==> src/rtl/bmc_pkg.sv <==
`default_nettype none
// ============================================================================
// Module      : bmc_pkg
// Description : Shared definitions for the BMC line encoder: default payload
//               width, encoder state type and the parity helper used when the
//               optional parity cell (BMC_PARITY_EN) is built in.
// Revision    : 1.0 - initial release
// ============================================================================
package bmc_pkg;

    localparam int BLOCK_W_DEFAULT = 28;

    typedef enum logic [0:0] {
        IDLE = 1'b0,
        SEND = 1'b1
    } state_t;

    // Even parity over a zero-extended payload (zero padding does not change
    // the XOR reduction). Supports payloads up to 64 bits.
    function automatic logic even_parity(input logic [63:0] v);
        return ^v;
    endfunction

endpackage
`default_nettype wire

==> src/rtl/bmc_encoder_if.sv <==
`default_nettype none
// ============================================================================
// Module      : bmc_encoder_if
// Description : Block-in / line-out bundle of the BMC encoder.
//               master : block source (drives valid_in, i_block)
//               slave  : encoder (drives ready_out, o_bmc, valid_out, busy,
//                        done)
// Revision    : 1.0 - initial release
// ============================================================================
interface bmc_encoder_if
    import bmc_pkg::*;
#(
    parameter int BLOCK_W = BLOCK_W_DEFAULT
) ();

    logic               valid_in;
    logic [BLOCK_W-1:0] i_block;
    logic               ready_out;
    logic               o_bmc;
    logic               valid_out;
    logic               busy;
    logic               done;

    modport master (
        output valid_in, i_block,
        input  ready_out, o_bmc, valid_out, busy, done
    );

    modport slave (
        input  valid_in, i_block,
        output ready_out, o_bmc, valid_out, busy, done
    );

endinterface
`default_nettype wire

==> src/rtl/bmc_cell_strobe.sv <==
`default_nettype none
// ============================================================================
// Module      : bmc_cell_strobe
// Description : Half-bit cell timer. Restarted by i_start (the accept cycle),
//               it raises o_tick once every HALF_PERIOD cycles while i_run is
//               high, the first tick landing HALF_PERIOD cycles after start.
// Ports       : clk, rst   - clock, synchronous active-high reset
//               i_start    - restart the divider
//               i_run      - divider counts while high
//               o_tick     - half-cell boundary strobe
// Revision    : 1.0 - initial release
// ============================================================================
module bmc_cell_strobe #(
    parameter int HALF_PERIOD = 4
) (
    input  logic clk,
    input  logic rst,
    input  logic i_start,
    input  logic i_run,
    output logic o_tick
);

    localparam int                 c_cnt_w   = $clog2(HALF_PERIOD) + 1;
    localparam logic [c_cnt_w-1:0] c_cnt_max = c_cnt_w'(HALF_PERIOD);
    localparam logic [c_cnt_w-1:0] c_cnt_one = c_cnt_w'(1);

    logic [c_cnt_w-1:0] r_cnt;

    // Counts 1..HALF_PERIOD; loading 1 on start puts the first tick exactly
    // HALF_PERIOD cycles after the accept. With HALF_PERIOD=1 the count
    // sits at 1 and every running cycle ticks.
    always_ff @(posedge clk) begin
        if (rst) begin
            r_cnt <= '0;
        end else if (i_start) begin
            r_cnt <= c_cnt_one;
        end else if (i_run) begin
            r_cnt <= (r_cnt == c_cnt_max) ? c_cnt_one : r_cnt + c_cnt_one;
        end
    end

    assign o_tick = i_run && (r_cnt == c_cnt_max);

endmodule
`default_nettype wire

==> src/rtl/bmc_encoder.sv <==
`default_nettype none
// ============================================================================
// Module      : bmc_encoder
// Description : Serialises one BLOCK_W-bit word, MSB first, into a Biphase
//               Mark Coded line. Each bit cell is two half-cells: the line
//               toggles at the start of every cell and toggles again mid-cell
//               for a 1. valid_out strobes once per half-cell update.
//               Build option: define BMC_PARITY_EN to append one even-parity
//               cell after the payload.
// Ports       : clk, rst        - clock, synchronous active-high reset
//               bus (slave)     - valid_in/i_block in; ready_out, o_bmc,
//                                 valid_out, busy, done out
// Revision    : 1.0 - initial release
// ============================================================================
module bmc_encoder
    import bmc_pkg::*;
#(
    parameter int   BLOCK_W     = BLOCK_W_DEFAULT,
    parameter int   HALF_PERIOD = 4,
    parameter logic IDLE_LEVEL  = 1'b0
) (
    input  logic         clk,
    input  logic         rst,
    bmc_encoder_if.slave bus
);

`ifdef BMC_PARITY_EN
    localparam int c_ncells = BLOCK_W + 1;
`else
    localparam int c_ncells = BLOCK_W;
`endif
    localparam int c_nhalf  = 2 * c_ncells;
    localparam int c_hidx_w = $clog2(c_nhalf) + 1;

    state_t               r_state;
    state_t               w_next_state;
    logic                 w_ready;
    logic                 w_busy;
    logic                 w_accept;
    logic                 w_emit;
    logic                 w_finish;
    logic                 w_tick;
    logic                 w_last;
    logic                 w_phase;
    logic [c_ncells-1:0]  w_load;
    logic [c_ncells-1:0]  r_shreg;
    logic [c_hidx_w-1:0]  r_half_idx;
    logic                 r_bmc;
    logic                 r_valid;
    logic                 r_done;

`ifdef BMC_PARITY_EN
    assign w_load = {bus.i_block, even_parity(64'(bus.i_block))};
`else
    assign w_load = bus.i_block;
`endif

    bmc_cell_strobe #(
        .HALF_PERIOD (HALF_PERIOD)
    ) u_strobe (
        .clk     (clk),
        .rst     (rst),
        .i_start (w_accept),
        .i_run   (w_busy),
        .o_tick  (w_tick)
    );

    // r_half_idx counts half-cells already on the line; once it reaches
    // c_nhalf the next tick closes the final cell instead of emitting.
    assign w_last  = (r_half_idx == c_hidx_w'(c_nhalf));
    // Odd index: the next half-cell is the second half of the current bit.
    assign w_phase = r_half_idx[0];

    // State register
    always_ff @(posedge clk) begin
        if (rst) begin
            r_state <= IDLE;
        end else begin
            r_state <= w_next_state;
        end
    end

    // Next-state logic
    always_comb begin
        w_next_state = r_state;
        case (r_state)
            IDLE:    if (bus.valid_in)     w_next_state = SEND;
            SEND:    if (w_tick && w_last) w_next_state = IDLE;
            default:                       w_next_state = IDLE;
        endcase
    end

    // State-derived controls
    always_comb begin
        w_ready  = (r_state == IDLE);
        w_busy   = (r_state == SEND);
        w_accept = w_ready && bus.valid_in;
        w_emit   = w_busy && w_tick && !w_last;
        w_finish = w_busy && w_tick && w_last;
    end

    // Datapath. The accept edge already emits the first half-cell, so the
    // line level is never reloaded between blocks: it carries over.
    always_ff @(posedge clk) begin
        if (rst) begin
            r_bmc      <= IDLE_LEVEL;
            r_valid    <= 1'b0;
            r_done     <= 1'b0;
            r_shreg    <= '0;
            r_half_idx <= '0;
        end else begin
            r_valid <= w_accept || w_emit;
            r_done  <= w_finish;
            if (w_accept) begin
                r_bmc      <= ~r_bmc;
                r_shreg    <= w_load;
                r_half_idx <= c_hidx_w'(1);
            end else if (w_emit) begin
                r_half_idx <= r_half_idx + c_hidx_w'(1);
                if (!w_phase) begin
                    r_bmc <= ~r_bmc;
                end else begin
                    if (r_shreg[c_ncells-1]) begin
                        r_bmc <= ~r_bmc;
                    end
                    r_shreg <= r_shreg << 1;
                end
            end
        end
    end

    assign bus.ready_out = w_ready;
    assign bus.busy      = w_busy;
    assign bus.o_bmc     = r_bmc;
    assign bus.valid_out = r_valid;
    assign bus.done      = r_done;

endmodule
`default_nettype wire

==> src/flat_wrapper.sv <==
// flat-port wrapper written by rule: the top's interface ports become plain ports
module bmc_encoder_flat import bmc_pkg::*;
#(
    parameter int   BLOCK_W     = BLOCK_W_DEFAULT,
    parameter int   HALF_PERIOD = 4,
    parameter logic IDLE_LEVEL  = 1'b0
)
  (clk, rst, bus_valid_in, bus_i_block, bus_ready_out, bus_o_bmc, bus_valid_out, bus_busy, bus_done);
  bmc_encoder_if #(.BLOCK_W(BLOCK_W)) bus_i ();
  input  logic clk;
  input  logic rst;
  input wire logic [$bits(bus_i.valid_in)-1:0] bus_valid_in;
  input wire logic [$bits(bus_i.i_block)-1:0] bus_i_block;
  output wire logic [$bits(bus_i.ready_out)-1:0] bus_ready_out;
  output wire logic [$bits(bus_i.o_bmc)-1:0] bus_o_bmc;
  output wire logic [$bits(bus_i.valid_out)-1:0] bus_valid_out;
  output wire logic [$bits(bus_i.busy)-1:0] bus_busy;
  output wire logic [$bits(bus_i.done)-1:0] bus_done;
  assign bus_i.valid_in = bus_valid_in;
  assign bus_i.i_block = bus_i_block;
  assign bus_ready_out = bus_i.ready_out;
  assign bus_o_bmc = bus_i.o_bmc;
  assign bus_valid_out = bus_i.valid_out;
  assign bus_busy = bus_i.busy;
  assign bus_done = bus_i.done;
  bmc_encoder #(.BLOCK_W(BLOCK_W), .HALF_PERIOD(HALF_PERIOD), .IDLE_LEVEL(IDLE_LEVEL)) u_core (.clk(clk), .rst(rst), .bus(bus_i));
endmodule
==> config.mk <==
export PLATFORM = asap7
export DESIGN_NAME = bmc_encoder_flat
export DESIGN_NICKNAME = d
export VERILOG_FILES = /design/src/rtl/bmc_pkg.sv /design/src/rtl/bmc_encoder_if.sv /design/src/rtl/bmc_cell_strobe.sv /design/src/rtl/bmc_encoder.sv /design/src/flat_wrapper.sv
export SDC_FILE = /design/constraint.sdc
export NUM_CORES = 1
export LEC_CHECK = 0
export BUFFER_PORTS_ARGS = -buffer_cell BUFx3_ASAP7_75t_R
export CAP_MARGIN = 20
export CORE_ASPECT_RATIO = 1.5
export CORE_UTILIZATION = 40
export CORNER = BC
export CTS_BUF_LIST = BUFx16f_ASAP7_75t_R
export CTS_CLUSTER_SIZE = 14
export DETAILED_ROUTE_END_ITERATION = 8
export HOLD_SLACK_MARGIN = 6.0
export PLACE_DENSITY = 0.67
export REMOVE_ABC_BUFFERS = 1
export SYNTH_ARGS = -nofsm -noshare
export SYNTH_HDL_FRONTEND = slang
export SYNTH_SLANG_ARGS = --single-unit
==> constraint.sdc <==
# times in ps, capacitances in fF
create_clock -name clk -period 230 [get_ports clk]
set_clock_uncertainty 15 [all_clocks]
set_input_delay 34.5 -clock clk [delete_from_list [all_inputs] [get_ports clk]]
set_output_delay 34.5 -clock clk [all_outputs]
set_load 10 [all_outputs]
-- After elaboration in Yosys (flattened, before gate mapping)
Index checks and enable logic that the tools add are counted.
W data, S select, Z words.
- bitwise logic cells: 2
- eq/ne operators: 3
- $add $sub $neg: 2
- reduce and logical (&&, ||, !) cells: 14
- muxes and demuxes: 15
- operator list (kind ; number):
    $mux W28 ; 3
    $mux W1 ; 10
    $add A7 B1 Y7 const B ; 1
    $eq A7 B6 Y1 const B ; 1
    $logic_and A1 B1 Y1 ; 6
    $reduce_bool A2 Y1 ; 3
    $reduce_and A2 Y1 ; 2
    $add A3 B1 Y3 const B ; 1
    $eq A3 B3 Y1 const B ; 1
    $mux W3 ; 1
    $ne A3 B1 Y1 const B ; 1
    $not A1 Y1 ; 2
    $pmux W1 S2 ; 1
    $reduce_or A2 Y1 ; 1
    $logic_not A1 Y1 ; 1
    $logic_or A1 B1 Y1 ; 1
- output and inout port bits: 5
- word-level logic and storage cells: 45
- input port bits: 31
- register bits: 42

-- Logic depth before layout (Yosys ltp)
Gate-level depths: netlist (run 1).
- depth after elaboration: 6
- depth in mapped cells: 6
- mapped depth without buffers: 4

-- By module
A second synthesis (run 1) with hierarchy kept.
- cells, all modules: 235
- area, all modules: 30.808 um^2
- modules (own cells, without submodules) (module ; times used ; area an instance (um^2) ; cells each ; sequential area each (um^2)):
    bmc_encoder ; 1 ; 28.416 ; 215 ; 11.372
    bmc_cell_strobe ; 1 ; 2.391 ; 20 ; 0.875

-- Least setup slack after synthesis (run 1)
Ideal clock, no wire load.
- path type: register to register
- start: register u_core.r_state, in the netlist u_core.bus.busy
- end: register u_core.r_valid, in the netlist u_core.bus.valid_out
- buffers on the path: 2
- period minus slack after synthesis: 230.2 ps
- path slack: -0.2 ps
- stages on the path, launching flop included: 7
- setup time: 15.1 ps
- arrival time: 200.1 ps
- data required time: 199.9 ps
- cell sequence: DFFHQNx1 BUFx6f INVx2 AND4x1 BUFx2 OA21x2 OA21x2
- cells in the longest elaborated chain, start to end: 4
- elaborated cells on any way between the ends: 6
- classes of those cells: 1 x bitwise; 5 x reduce/logical
- RTL lines (element ; line ; source):
    start: declaration ; bmc_encoder.sv:35 ; state_t r_state;
    start signal: assignment ; bmc_encoder.sv:79 ; r_state <= w_next_state;
    $logic_and A1 B1 Y1 ; bmc_cell_strobe.sv:42 ; assign o_tick = i_run && (r_cnt == c_cnt_max);
    $logic_and A1 B1 Y1 (2 in series) ; bmc_encoder.sv:98 ; w_emit = w_busy && w_tick && !w_last;
    $logic_or A1 B1 Y1 (*) ; bmc_encoder.sv:112 ; r_valid <= w_accept || w_emit;
    end signal: assignment ; bmc_encoder.sv:112 ;
    end: declaration ; bmc_encoder.sv:49 ; logic r_valid;
Mark *: on every way between the ends. The rest lies on a longest branch, timed or not.
A chain may end at the register's enable or synchronous reset.

-- Worst setup path after layout (run 1)
- start: register u_core.r_state, in the netlist u_core.bus.busy
- end: register u_core.r_shreg[11]
- cells in the longest elaborated chain, start to end: 5
- elaborated cells on any way between the ends: 9
- classes of those cells: 1 x mux; 1 x bitwise; 7 x reduce/logical
- RTL lines (element ; line ; source):
    $logic_and A1 B1 Y1 ; bmc_cell_strobe.sv:42 ;
    $logic_and A1 B1 Y1 (2 in series) ; bmc_encoder.sv:98 ;
    $reduce_bool A2 Y1 (no line) ; -- ;
    $reduce_and A2 Y1 (no line) ; -- ;
    end signal: assignment ; bmc_encoder.sv:116 ; r_shreg <= w_load;
    end signal: assignment ; bmc_encoder.sv:126 ; r_shreg <= r_shreg << 1;
    end: declaration ; bmc_encoder.sv:46 ; logic [c_ncells-1:0] r_shreg;
Parallel ways exist; a longest one is shown, timed or not.

==> results_tabular.tex, run 1 <==
\begin{tabular}{lr}
\hline
Metric & Value \\
\hline
\multicolumn{2}{l}{\textbf{Synth}} \\
\quad Per-instance average area after synthesis & 0.132 um\^{}2 \\
\quad Post-synth top area share & 0.373 \\
\quad Most common cell in the netlist & DFFHQNx1 \\
\quad Combined area of all synthesized cells & 32.8 um\^{}2 \\
\quad Post-synthesis sequential area ratio & 0.373 \\
\quad Synth async-reset ratio & 0 \\
\quad Number of different library cells in the post-synthesis netlist & 27 \\
\quad Seq cells post-synth & 42 \\
\quad Synth top area cells & DFFHQNx1 (37\%), AO221x1 (12\%), AOI21x1 (9.9\%) \\
\quad Commonest cells in the netlist & DFFHQNx1 (42), AND2x2 (36), NAND2x1 (29), AOI21x1 (28), AO221x1 (27) \\
\quad Predominant post-synthesis flop cell & DFFHQNx1 \\
\quad Library cell with the largest summed area after synthesis & DFFHQNx1 \\
\quad Syn Inst Count & 248 \\
\quad Yosys warning count & 1 \\
\multicolumn{2}{l}{\textbf{Global route}} \\
\quad Overflow after GRT & 0 \\
\quad Maximum number of pins on one net before global-route repair & 34 \\
\quad Number of global-route vias before repair & 2,330 \\
\quad Global-route wire length before repair & 989 um \\
\quad GRT Overall Usage & 0.0630 \\
\multicolumn{2}{l}{\textbf{Critical path}} \\
\quad Startpoint type of the worst setup path & register \\
\quad Arrival time of data at the critical path endpoint & 222 ps \\
\quad FF-to-FF Start & u\_core.bus.busy\$\_SDFF\_PP0\_ \\
\quad Ordered cell list for the critical path & AND2x2 -> BUFx6f -> AO221x1 -> AOI21x1 -> BUFx2 \\
\quad Biggest cell delay along the critical path & 60 ps \\
\quad Crit path capture type & register \\
\quad Terminus of the critical flop-to-flop path & u\_core.r\_shreg[11]\$\_SDFFE\_PP0P\_ \\
\quad CP max-delay cell & DFFHQNx1 \\
\quad Critical Setup Path Class & reg2reg \\
\quad CP Max Fanout & 23 \\
\quad Endpoint required time on the critical path & 237 ps \\
\quad R2r worst-path depth & 5 \\
\quad Setup slack of the worst register-to-register path & 15 ps \\
\multicolumn{2}{l}{\textbf{Final layout}} \\
\quad Final-layout fill cell count & 431 \\
\quad Filler-free cell count of the finished design & 391 \\
\quad P\&R area growth vs syn & 27.0\% \\
\quad Multi-input gate area in the final layout & 18.2 um\^{}2 \\
\quad Antenna diode instance count & 0 \\
\quad Finished Core Util & 0.526 \\
\quad Share of final-layout standard cells stronger than drive strength 1 & 0.450 \\
\quad Number of nets in the layout & 341 \\
\quad Register area & 12.2 um\^{}2 \\
\multicolumn{2}{l}{\textbf{Outcome}} \\
\quad Result of the run & complete, no violations \\
\multicolumn{2}{l}{\textbf{Pwr}} \\
\quad Combinational power share & 0.162 \\
\quad Sw Share & 0.249 \\
\quad Part of the power in registers & 0.407 \\
\quad Switching power summed over all nets & 0.186 mW \\
\quad Internal power & 0.561 mW \\
\quad Leakage power figure & 25.5 nW \\
\quad Power share of the clock group & 0.430 \\
\quad Worst IR Drop VDD & 5.97 mV \\
\quad Pwr dens & 17,900 mW/mm\^{}2 \\
\multicolumn{2}{l}{\textbf{Clocking}} \\
\quad Clock tree from TritonCTS & done \\
\quad Post CTS Setup Buffer Count & 0 \\
\quad Num CTS Buffers & 5 \\
\quad Worst skew pair latency & 32 ps \\
\quad Root Buffer Master & BUFx16f \\
\quad CTS Sinks & 42 \\
\quad Clock-pin slew on the worst setup and hold paths & 10 ps \\
\quad Worst-case clock buffer depth & 2 \\
\quad H-tree lvl count & 2 \\
\quad Resize count post-CTS & 0 \\
\multicolumn{2}{l}{\textbf{STA}} \\
\quad Final worst path period need & 215 ps \\
\quad Post-route setup TNS & 0 ps \\
\quad Fin worst setup slack & 14.8 ps \\
\quad Final Hold Violating Endpoints & 0 \\
\quad Number of endpoints failing setup at the final stage & 0 \\
\quad Worst slew pin tran & 74.0 ps \\
\quad Setup repair after global routing missed its margin & no \\
\quad Achievable frequency & 4650 MHz \\
\quad Number of pins with negative max-slew slack in the final report & 0 \\
\quad Tightest slew margin relative to the limit & 0.769 \\
\quad Final worst path period share & 0.936 \\
\multicolumn{2}{l}{\textbf{Hold path}} \\
\quad Endpoint, Worst Hold & u\_core.r\_shreg[6]\$\_SDFFE\_PP0P\_ \\
\quad Class of the most critical hold timing path & in2reg \\
\quad Startpoint of the lowest-slack hold path & rst \\
\quad Hold path depth & 2 \\
\multicolumn{2}{l}{\textbf{Place}} \\
\quad HPWL after detailed placement & 395 um \\
\quad Buffers added on ports & 35 \\
\quad \# placed instances & 351 \\
\quad RePlAce Congestion & 0.497 \\
\quad Pre-CTS worst setup slack & 30.9 ps \\
\multicolumn{2}{l}{\textbf{Drt}} \\
\quad Detailed-route DRC error count & 0 \\
\quad Total vias in the final route & 2,410 \\
\quad Via density per instance & 6.16 \\
\quad Final WL & 603 um \\
\quad Detailed-routing iteration count for the pre-antenna-repair pass & 3 \\
\quad Per-cell routed wire length & 1.54 um \\
\quad 1st-iter DRT viols & 41 \\
\quad Remaining antenna violation count after routing & 0 \\
\multicolumn{2}{l}{\textbf{Die}} \\
\quad Core area & 79.3 um\^{}2 \\
\quad Count of standard-cell rows & 40 \\
\quad Y dimension of the die & 13.1 um \\
\quad Floorplan die width & 9.40 um \\
\quad Total Die Area & 123 um\^{}2 \\
\quad Number of primary I/O pins & 36 \\
\quad Effective utilization at floorplan & 0.414 \\
\multicolumn{2}{l}{\textbf{Flow run}} \\
\quad Number of maximum-capacitance violations & 0 \\
\hline
\end{tabular}
cell usage in the layout (no fill, tap or decap), types with 6 or more instances in the layout:
cell type and n:
AND2x2 36, AND3x1 8, AO221x1 27, AOI21x1 28, BUFx2 32, BUFx3 39
DFFHQNx1 42, INVx1 17, NAND2x1 29, OA21x2 6, OR3x1 8
area by class of cell:
cell class	instances	area share
Clock inverter	3	0.00454
Sequential cell	42	0.294
Inverter	19	0.0210
Clock buffer	5	0.0384
Tap cell	80	0.0559
Timing Repair Buffer	75	0.152
Multi-Input combinational cell	167	0.435
per-layer routing:
layer,GRT usage,wire length [um],up-vias
M7,0,0,-
M6,0,0,0
M5,0.0293,27,0
M4,0.0200,36,28
M3,0.133,319,97
M2,0.125,221,1288
M1,-,-,997
through the flow:
step / power, mW / area [um^2] / hold WS, ps
4_1_cts: 0.750 / 41.7 / 6.25
2_1_floorplan: 0.384 / 31.3 / 14.2
6_report: 0.747 / 41.7 / 6.49
3_5_place_dp: 0.420 / 37.6 / 29.3
5_1_grt: 0.763 / 41.7 / 6.87
3_3_place_gp: 0.420 / 37.6 / 29.0
cells by family (layout without fill, tap and decap cells):
kind of cell / after synthesis / after routing / synth area share
simple gates: 90 / 90 / 0.248
xor+xnor: 2 / 2 / 0.00976
compound gates: 75 / 75 / 0.295
buf+inv: 39 / 102 / 0.0746
flops: 42 / 42 / 0.373
flip-flops by register name (all words and copies together), names as in the netlist:
register and flops:
u_core.bus.done 1, u_core.bus.o_bmc 1, u_core.r_half_idx 7, u_core.u_strobe.r_cnt 3, u_core.bus.busy 1, u_core.r_shreg 28
u_core.bus.valid_out 1
power by group through the flow:
stage / Sequential, mW / Combinational, mW / Clock [mW]
2_1_floorplan: 0.311 / 0.0733 / 0
3_3_place_gp: 0.311 / 0.109 / 0
3_5_place_dp: 0.310 / 0.109 / 0
4_1_cts: 0.304 / 0.122 / 0.325
5_1_grt: 0.304 / 0.126 / 0.332
6_report: 0.304 / 0.121 / 0.321
worst max path at each step:
| stage | startpoint | end | slack [ps] | cells after the start |
|---|---|---|---|---|
| 4_1_cts | u_core.bus.busy$_SDFF_PP0_ | u_core.r_shreg[9]$_SDFFE_PP0P_ | 19 | 5 |
| 3_5_place_dp | u_core.bus.busy$_SDFF_PP0_ | u_core.r_shreg[6]$_SDFFE_PP0P_ | 31 | 4 |
| 3_3_place_gp | u_core.bus.busy$_SDFF_PP0_ | u_core.r_shreg[9]$_SDFFE_PP0P_ | 33 | 4 |
| 6_report | u_core.bus.busy$_SDFF_PP0_ | u_core.r_shreg[11]$_SDFFE_PP0P_ | 15 | 5 |
| 5_1_grt | u_core.bus.busy$_SDFF_PP0_ | u_core.r_shreg[9]$_SDFFE_PP0P_ | 10 | 5 |
| 2_1_floorplan | u_core.bus.busy$_SDFF_PP0_ | u_core.bus.o_bmc$_SDFFE_PP0P_ | -44 | 4 |
worst max-delay path: cells and delay by family, from the launching register on:
| kind | cells | cell delay [ps] |
|---|---|---|
| AO/OA/AOI/OAI | 2 | 36 |
| AND/OR/NAND/NOR | 1 | 44 |
| flip-flops | 1 | 60 |
| buffers and inverters | 2 | 43 |
repair_timing:
| item | 4_1_cts | 5_1_grt |
|---|---|---|
| hold endpoints to repair | 28 | 0 |
| setup endpoints to repair | 0 | 0 |
| hold buffers | 32 | 0 |
(Power assumes the default switching activity.)
==> run 2, diff against run 1 <==
- clock period: 230 -> 250 ps (I/O delays scaled with it)
==> results_tabular.tex, run 2 (synthesis results as in run 1) <==
\begin{tabular}{lr}
\hline
Metric & Value \\
\hline
\multicolumn{2}{l}{\textbf{Clocking}} \\
\quad Post CTS Setup Buffer Count & 0 (unchanged) \\
\quad Clock-pin slew on the worst setup and hold paths & 9 ps (about the same) \\
\quad H-tree lvl count & 2 (unchanged) \\
\quad Worst-case clock buffer depth & 2 (unchanged) \\
\quad CTS Sinks & 42 (unchanged) \\
\quad Num CTS Buffers & 5 (unchanged) \\
\quad Root Buffer Master & BUFx16f \\
\quad Clock tree from TritonCTS & done \\
\quad Worst skew pair latency & 32 ps (about the same) \\
\multicolumn{2}{l}{\textbf{Pwr}} \\
\quad Combinational power share & 0.149 (-0.013) \\
\quad Sw Share & 0.237 (-0.0122) \\
\quad Leakage power figure & 24.9 nW (-2.1\%) \\
\quad Switching power summed over all nets & 0.169 mW (-8.9\%) \\
\quad Worst IR Drop VDD & 5.46 mV (-8.5\%) \\
\quad Power share of the clock group & 0.461 (+0.031) \\
\quad Part of the power in registers & 0.391 (-0.016) \\
\quad Pwr dens & 17,500 mW/mm\^{}2 (-2.3\%) \\
\quad Internal power & 0.546 mW (-2.6\%) \\
\multicolumn{2}{l}{\textbf{Global route}} \\
\quad Maximum number of pins on one net before global-route repair & 43 (+26\%) \\
\quad Overflow after GRT & 0 (unchanged) \\
\quad Number of global-route vias before repair & 2,327 (-0.13\%) \\
\quad GRT Overall Usage & 0.0606 (-0.00240) \\
\quad Global-route wire length before repair & 959 um (-3.0\%) \\
\multicolumn{2}{l}{\textbf{Critical path}} \\
\quad Total buffers and inverters traversed by the critical path & 1 (-1) \\
\quad CP max-delay cell & DFFHQNx1 \\
\quad Arrival time of data at the critical path endpoint & 208 ps (-14 ps) \\
\quad Crit path capture type & register \\
\quad Biggest cell delay along the critical path & 60 ps (about the same) \\
\quad Setup slack of the worst register-to-register path & 47 ps (+32 ps) \\
\quad Critical Setup Path Class & reg2reg \\
\quad Top delay family on crit path & flip-flops \\
\quad Ordered cell list for the critical path & AND2x2 -> BUFx6f -> AO221x1 -> AOI21x1 \\
\quad Startpoint type of the worst setup path & register \\
\quad Endpoint required time on the critical path & 255 ps (+18 ps) \\
\quad CP Max Fanout & 42 (+83\%) \\
\multicolumn{2}{l}{\textbf{Drt}} \\
\quad Detailed-routing iteration count for the pre-antenna-repair pass & 2 (-1) \\
\quad Detailed-route DRC error count & 0 (unchanged) \\
\quad Via density per instance & 6.17 (+0.13\%) \\
\quad Remaining antenna violation count after routing & 0 (unchanged) \\
\quad Final WL & 581 um (-3.6\%) \\
\quad Per-cell routed wire length & 1.53 um (-0.60\%) \\
\quad Total vias in the final route & 2,339 (-2.9\%) \\
\quad 1st-iter DRT viols & 86 (+110\%) \\
\multicolumn{2}{l}{\textbf{STA}} \\
\quad Final worst path period need & 203 ps (-12.2 ps) \\
\quad Fin worst setup slack & 47.0 ps (+32.2 ps) \\
\quad Tightest slew margin relative to the limit & 0.775 (+0.00632) \\
\quad Worst slew pin tran & 72.0 ps (-2.02 ps) \\
\quad Number of pins with negative max-slew slack in the final report & 0 (unchanged) \\
\quad Final worst path period share & 0.812 (-0.124) \\
\quad Setup repair after global routing missed its margin & no \\
\quad Final Hold Violating Endpoints & 0 (unchanged) \\
\quad Achievable frequency & 4930 MHz (+6.0\%) \\
\quad Number of endpoints failing setup at the final stage & 0 (unchanged) \\
\multicolumn{2}{l}{\textbf{Final layout}} \\
\quad Commonest cells after routing, fill and taps aside & DFFHQNx1 (42), BUFx3 (41), AND2x2 (36) \\
\quad Post-route design area & 40.9 um\^{}2 (-2.0\%) \\
\quad Number of nets in the layout & 329 (-3.5\%) \\
\quad Register with the most flip-flops & u\_core.r\_shreg \\
\quad Biggest registers after layout & u\_core.r\_shreg: 28 flops, u\_core.r\_half\_idx: 7 flops, u\_core.u\_strobe.r\_cnt: 3 flops \\
\quad Multi-input gate area in the final layout & 18.2 um\^{}2 (unchanged) \\
\quad Share of final-layout standard cells stronger than drive strength 1 & 0.428 (-0.0221) \\
\quad Register area & 12.2 um\^{}2 (unchanged) \\
\quad P\&R area growth vs syn & 24.5\% \\
\quad Flip-flop count of the largest register, all copies and words added & 28 (unchanged) \\
\quad Final-layout fill cell count & 436 (+1.2\%) \\
\quad Commonest non-fill, non-tap cell in the layout & DFFHQNx1 \\
\quad Antenna diode instance count & 0 (unchanged) \\
\multicolumn{2}{l}{\textbf{Die}} \\
\quad Floorplan die width & 9.40 um (unchanged) \\
\quad Number of primary I/O pins & 36 (unchanged) \\
\quad Y dimension of the die & 13.1 um (unchanged) \\
\quad Core area & 79.3 um\^{}2 (unchanged) \\
\quad Total Die Area & 123 um\^{}2 (unchanged) \\
\quad Effective utilization at floorplan & 0.414 (unchanged) \\
\quad Count of standard-cell rows & 40 (unchanged) \\
\multicolumn{2}{l}{\textbf{Place}} \\
\quad Buffers added on ports & 35 (unchanged) \\
\quad RePlAce Congestion & 0.500 (+0.60\%) \\
\quad Post-detailed-placement cell area & 37.3 um\^{}2 (-0.70\%) \\
\quad HPWL after detailed placement & 384 um (-2.6\%) \\
\quad Pre-CTS worst setup slack & 50.8 ps (+19.9 ps) \\
\multicolumn{2}{l}{\textbf{Flow run}} \\
\quad Number of maximum-capacitance violations & 0 (unchanged) \\
\multicolumn{2}{l}{\textbf{Hold path}} \\
\quad Class of the most critical hold timing path & in2reg \\
\multicolumn{2}{l}{\textbf{Outcome}} \\
\quad Result of the run & complete, no violations \\
\hline
\end{tabular}
-- run 2: cell count changes in the layout (fill, tap and decap cells not counted) --
cell,change
BUFx3,+2
INVx3,-1
BUFx2,-11
BUFx16f,+1
BUFx6f,-3
-- run 2: worst paths after layout --
kind | start | depth (start not counted) | endpoint
min | bus_i_block[2] | 3 | u_core.r_shreg[2]$_SDFFE_PP0P_
min reg2reg | u_core.r_shreg[0]$_SDFFE_PP0P_ | 2 | u_core.r_shreg[0]$_SDFFE_PP0P_
max reg2reg | u_core.bus.busy$_SDFF_PP0_ | 4 | u_core.r_shreg[3]$_SDFFE_PP0P_
max | u_core.bus.busy$_SDFF_PP0_ | 4 | u_core.r_shreg[3]$_SDFFE_PP0P_
-- run 2: repair_timing --
action,CTS,global route
resized for setup,0,0
hold buffers,21,0
endpoints found under the hold margin,21,0
-- run 2: worst reg2reg max path: cells and delay by family (launching register included) --
kind                   cells  stage delay (ps)
AOI/OAI and AO/OA          2               61
buffers and inverters      1               22
and+or+nand+nor            1               33
DFF                        1               60
-- run 2: cell type report --
type	instances	share of cell area
Tap cell	80	0.0570
Timing Repair Buffer	63	0.129
Clock buffer	6	0.0470
Inverter	19	0.0214
Sequential cell	42	0.299
Clock inverter	2	0.00285
Multi-Input combinational cell	167	0.444
-- run 2: layer usage --
layer / GRT usage / wire (um)
M2: 0.115 / 208
M3: 0.136 / 313
M4: 0.0160 / 34
M5: 0.0265 / 24
M6: 0 / 0
M7: 0 / 0
-- run 2: power by group through the flow --
stage          Combinational, mW  Sequential (mW)  Clock, mW
3_5_place_dp              0.0995            0.286          0
3_3_place_gp              0.0989            0.286          0
2_1_floorplan             0.0674            0.286          0
4_1_cts                    0.107            0.280      0.332
5_1_grt                    0.111            0.280      0.339
6_report                   0.106            0.280      0.329
-- run 2: stage by stage --
step                hold WS, ps  utilization  instances  TNS, ps  total power [mW]
finish                     6.64        0.516        379        0             0.715
global route               6.18        0.516        379        0             0.730
detailed placement         28.9        0.471        350        0             0.385
global placement           28.5        0.471        350        0             0.385
floorplan                  17.2            -        228     -396             0.353
CTS                        6.07        0.516        379        0             0.719
==> run 3, diff against run 2 <==
- PLACE_DENSITY: 0.67 -> 0.69
- clock period: 250 -> 175 ps (I/O delays scaled with it)
==> results_tabular.tex, run 3 (synthesis results as in run 1) <==
\begin{tabular}{lr}
\hline
Metric & Value \\
\hline
\multicolumn{2}{l}{\textbf{Critical path}} \\
\quad Arrival time of data at the critical path endpoint & 182 ps (-26 ps) \\
\quad Startpoint type of the worst setup path & register \\
\quad Critical Setup Path Class & reg2reg \\
\quad CP Max Fanout & 33 (-21\%) \\
\quad FF-to-FF Start & u\_core.u\_strobe.r\_cnt[0]\$\_SDFFE\_PP0P\_ \\
\quad Critical path origin & u\_core.u\_strobe.r\_cnt[0]\$\_SDFFE\_PP0P\_ \\
\quad Endpoint of the worst setup timing path & u\_core.r\_shreg[10]\$\_SDFFE\_PP0P\_ \\
\quad Setup slack of the worst register-to-register path & -3 ps (-50 ps) \\
\quad R2r worst-path depth & 5 (+1) \\
\quad Crit path capture type & register \\
\quad Terminus of the critical flop-to-flop path & u\_core.r\_shreg[10]\$\_SDFFE\_PP0P\_ \\
\quad Endpoint required time on the critical path & 179 ps (-76 ps) \\
\multicolumn{2}{l}{\textbf{STA}} \\
\quad Achievable frequency & 5620 MHz (+14\%) \\
\quad Setup repair after global routing missed its margin & yes \\
\quad Number of pins with negative max-slew slack in the final report & 0 (unchanged) \\
\quad Worst slew pin tran & 88.3 ps (+16.4 ps) \\
\quad Post-route setup TNS & -26.9 ps (-26.9 ps) \\
\quad Number of endpoints failing setup at the final stage & 17 (+17) \\
\quad Final worst path period need & 178 ps (-24.9 ps) \\
\quad Tightest slew margin relative to the limit & 0.724 (-0.0511) \\
\quad Fin worst setup slack & -3.04 ps (-50.1 ps) \\
\quad Post-Route Hold Slack & 5.79 ps (-0.858 ps) \\
\quad Final worst path period share & 1.02 (+0.206) \\
\quad Final Hold Violating Endpoints & 0 (unchanged) \\
\multicolumn{2}{l}{\textbf{Final layout}} \\
\quad Biggest registers after layout & u\_core.r\_shreg: 28 flops, u\_core.r\_half\_idx: 7 flops, u\_core.u\_strobe.r\_cnt: 3 flops \\
\quad Share of final-layout standard cells stronger than drive strength 1 & 0.500 (+0.0719) \\
\quad Flip-flop count of the largest register, all copies and words added & 28 (unchanged) \\
\quad Commonest cells after routing, fill and taps aside & BUFx3 (52), BUFx2 (44), DFFHQNx1 (41) \\
\quad Finished Core Util & 0.553 (+0.0377) \\
\quad Register with the most flip-flops & u\_core.r\_shreg \\
\quad Antenna diode instance count & 0 (unchanged) \\
\quad Number of nets in the layout & 367 (+12\%) \\
\quad P\&R area growth vs syn & 33.6\% \\
\quad Commonest non-fill, non-tap cell in the layout & BUFx3 \\
\multicolumn{2}{l}{\textbf{Drt}} \\
\quad Detailed-routing iteration count for the pre-antenna-repair pass & 5 (+3) \\
\quad Per-cell routed wire length & 1.49 um (-3.1\%) \\
\quad Detailed-route DRC error count & 0 (unchanged) \\
\quad Via density per instance & 5.98 (-3.1\%) \\
\quad Final WL & 618 um (+6.4\%) \\
\quad Remaining antenna violation count after routing & 0 (unchanged) \\
\quad Total vias in the final route & 2,489 (+6.4\%) \\
\quad 1st-iter DRT viols & 83 (-3.5\%) \\
\multicolumn{2}{l}{\textbf{Pwr}} \\
\quad Switching power summed over all nets & 0.238 mW (+41\%) \\
\quad Pwr dens & 22,500 mW/mm\^{}2 (+29\%) \\
\quad Internal power & 0.748 mW (+37\%) \\
\quad Combinational power share & 0.182 (+0.033) \\
\quad Part of the power in registers & 0.402 (+0.011) \\
\quad Worst IR Drop VDD & 9.98 mV (+83\%) \\
\quad Leakage power figure & 27.5 nW (+10\%) \\
\quad Sw Share & 0.242 (+0.00513) \\
\quad Power share of the clock group & 0.415 (-0.046) \\
\quad Total power consumption of the routed design & 0.986 mW (+38\%) \\
\multicolumn{2}{l}{\textbf{Place}} \\
\quad Pre-CTS worst setup slack & -3.70 ps (-54.5 ps) \\
\quad Buffers added on ports & 35 (unchanged) \\
\quad RePlAce Congestion & 0.512 (+2.3\%) \\
\quad HPWL after detailed placement & 404 um (+5.1\%) \\
\multicolumn{2}{l}{\textbf{Die}} \\
\quad Total Die Area & 123 um\^{}2 (unchanged) \\
\quad Y dimension of the die & 13.1 um (unchanged) \\
\quad Core area & 79.3 um\^{}2 (unchanged) \\
\quad Floorplan die width & 9.40 um (unchanged) \\
\quad Number of primary I/O pins & 36 (unchanged) \\
\quad Effective utilization at floorplan & 0.414 (unchanged) \\
\quad Count of standard-cell rows & 40 (unchanged) \\
\multicolumn{2}{l}{\textbf{Clocking}} \\
\quad Root Buffer Master & BUFx16f \\
\quad CTS Sinks & 42 (unchanged) \\
\quad H-tree lvl count & 2 (unchanged) \\
\quad Worst skew pair latency & 32 ps (about the same) \\
\quad Num CTS Buffers & 5 (unchanged) \\
\quad Clock-pin slew on the worst setup and hold paths & 10 ps (about the same) \\
\quad Clock tree from TritonCTS & done \\
\quad Worst-case clock buffer depth & 2 (unchanged) \\
\multicolumn{2}{l}{\textbf{Global route}} \\
\quad Overflow after GRT & 0 (unchanged) \\
\quad Number of global-route vias before repair & 2,487 (+6.9\%) \\
\quad Maximum number of pins on one net before global-route repair & 34 (-21\%) \\
\quad Global-route wire length before repair & 1.03 mm (+7.5\%) \\
\quad GRT Overall Usage & 0.0648 (+0.00416) \\
\multicolumn{2}{l}{\textbf{Outcome}} \\
\quad Result of the run & complete, but fails checks \\
\quad Violated checks & setup timing \\
\multicolumn{2}{l}{\textbf{Flow run}} \\
\quad Number of maximum-capacitance violations & 0 (unchanged) \\
\multicolumn{2}{l}{\textbf{Hold path}} \\
\quad Class of the most critical hold timing path & in2reg \\
\hline
\end{tabular}
run 3: how the worst min path moves through the flow:
stage,to,depth (start not counted),startpoint
floorplan,u_core.r_shreg[0]$_SDFFE_PP0P_,1,rst
detailed placement,u_core.r_shreg[18]$_SDFFE_PP0P_,2,rst
global placement,u_core.r_shreg[17]$_SDFFE_PP0P_,2,rst
global route,u_core.r_shreg[3]$_SDFFE_PP0P_,4,bus_i_block[3]
CTS,u_core.r_shreg[5]$_SDFFE_PP0P_,4,bus_i_block[5]
finish,u_core.r_shreg[26]$_SDFFE_PP0P_,4,bus_i_block[26]
run 3: final cells by class:
class / count / area [um^2]
clock buffers: 5 / 1.60
clock inverters: 2 / 0.117
fillers: 438 / 35.4
inverters: 19 / 0.875
multi-input cells: 167 / 18.2
flip-flops and latches: 42 / 12.3
well taps: 80 / 2.33
repair buffers: 101 / 8.49
run 3: what timing repair did:
action,4_1_cts,5_1_grt
hold buffers,44,0
endpoints found under the setup margin,29,30
setup buffers,2,0
pin swaps,2,9
hold endpoints to repair,30,0
gates resized for setup,1,2
run 3: per-layer routing:
layer	global-route usage	wire length, um
M7	0	0
M6	0	0
M5	0.0279	29
M4	0.0190	53
M3	0.144	324
M2	0.123	211
run 3: critical path, cell delays in order (launching register included):
cell      delay [ps]
DFFHQNx1          44
INVx3              8
OR5x1             35
BUFx6f            21
AO221x1           28
AOI21x1            8
run 3: power groups by stage:
stage / Clock [mW] / Combinational, mW / Sequential [mW]
after floorplan: 0 / 0.0963 / 0.409
after CTS: 0.412 / 0.180 / 0.397
after detailed placement: 0 / 0.155 / 0.406
after global routing: 0.423 / 0.188 / 0.398
final: 0.410 / 0.180 / 0.397
after global placement: 0 / 0.154 / 0.406
run 3: per-stage QoR:
| step | instances | instance area, um^2 |
|---|---|---|
| after global placement | 363 | 38.7 |
| after floorplan | 228 | 31.3 |
| after CTS | 416 | 43.8 |
| after global routing | 416 | 43.9 |
| final | 416 | 43.9 |
| after detailed placement | 363 | 38.7 |
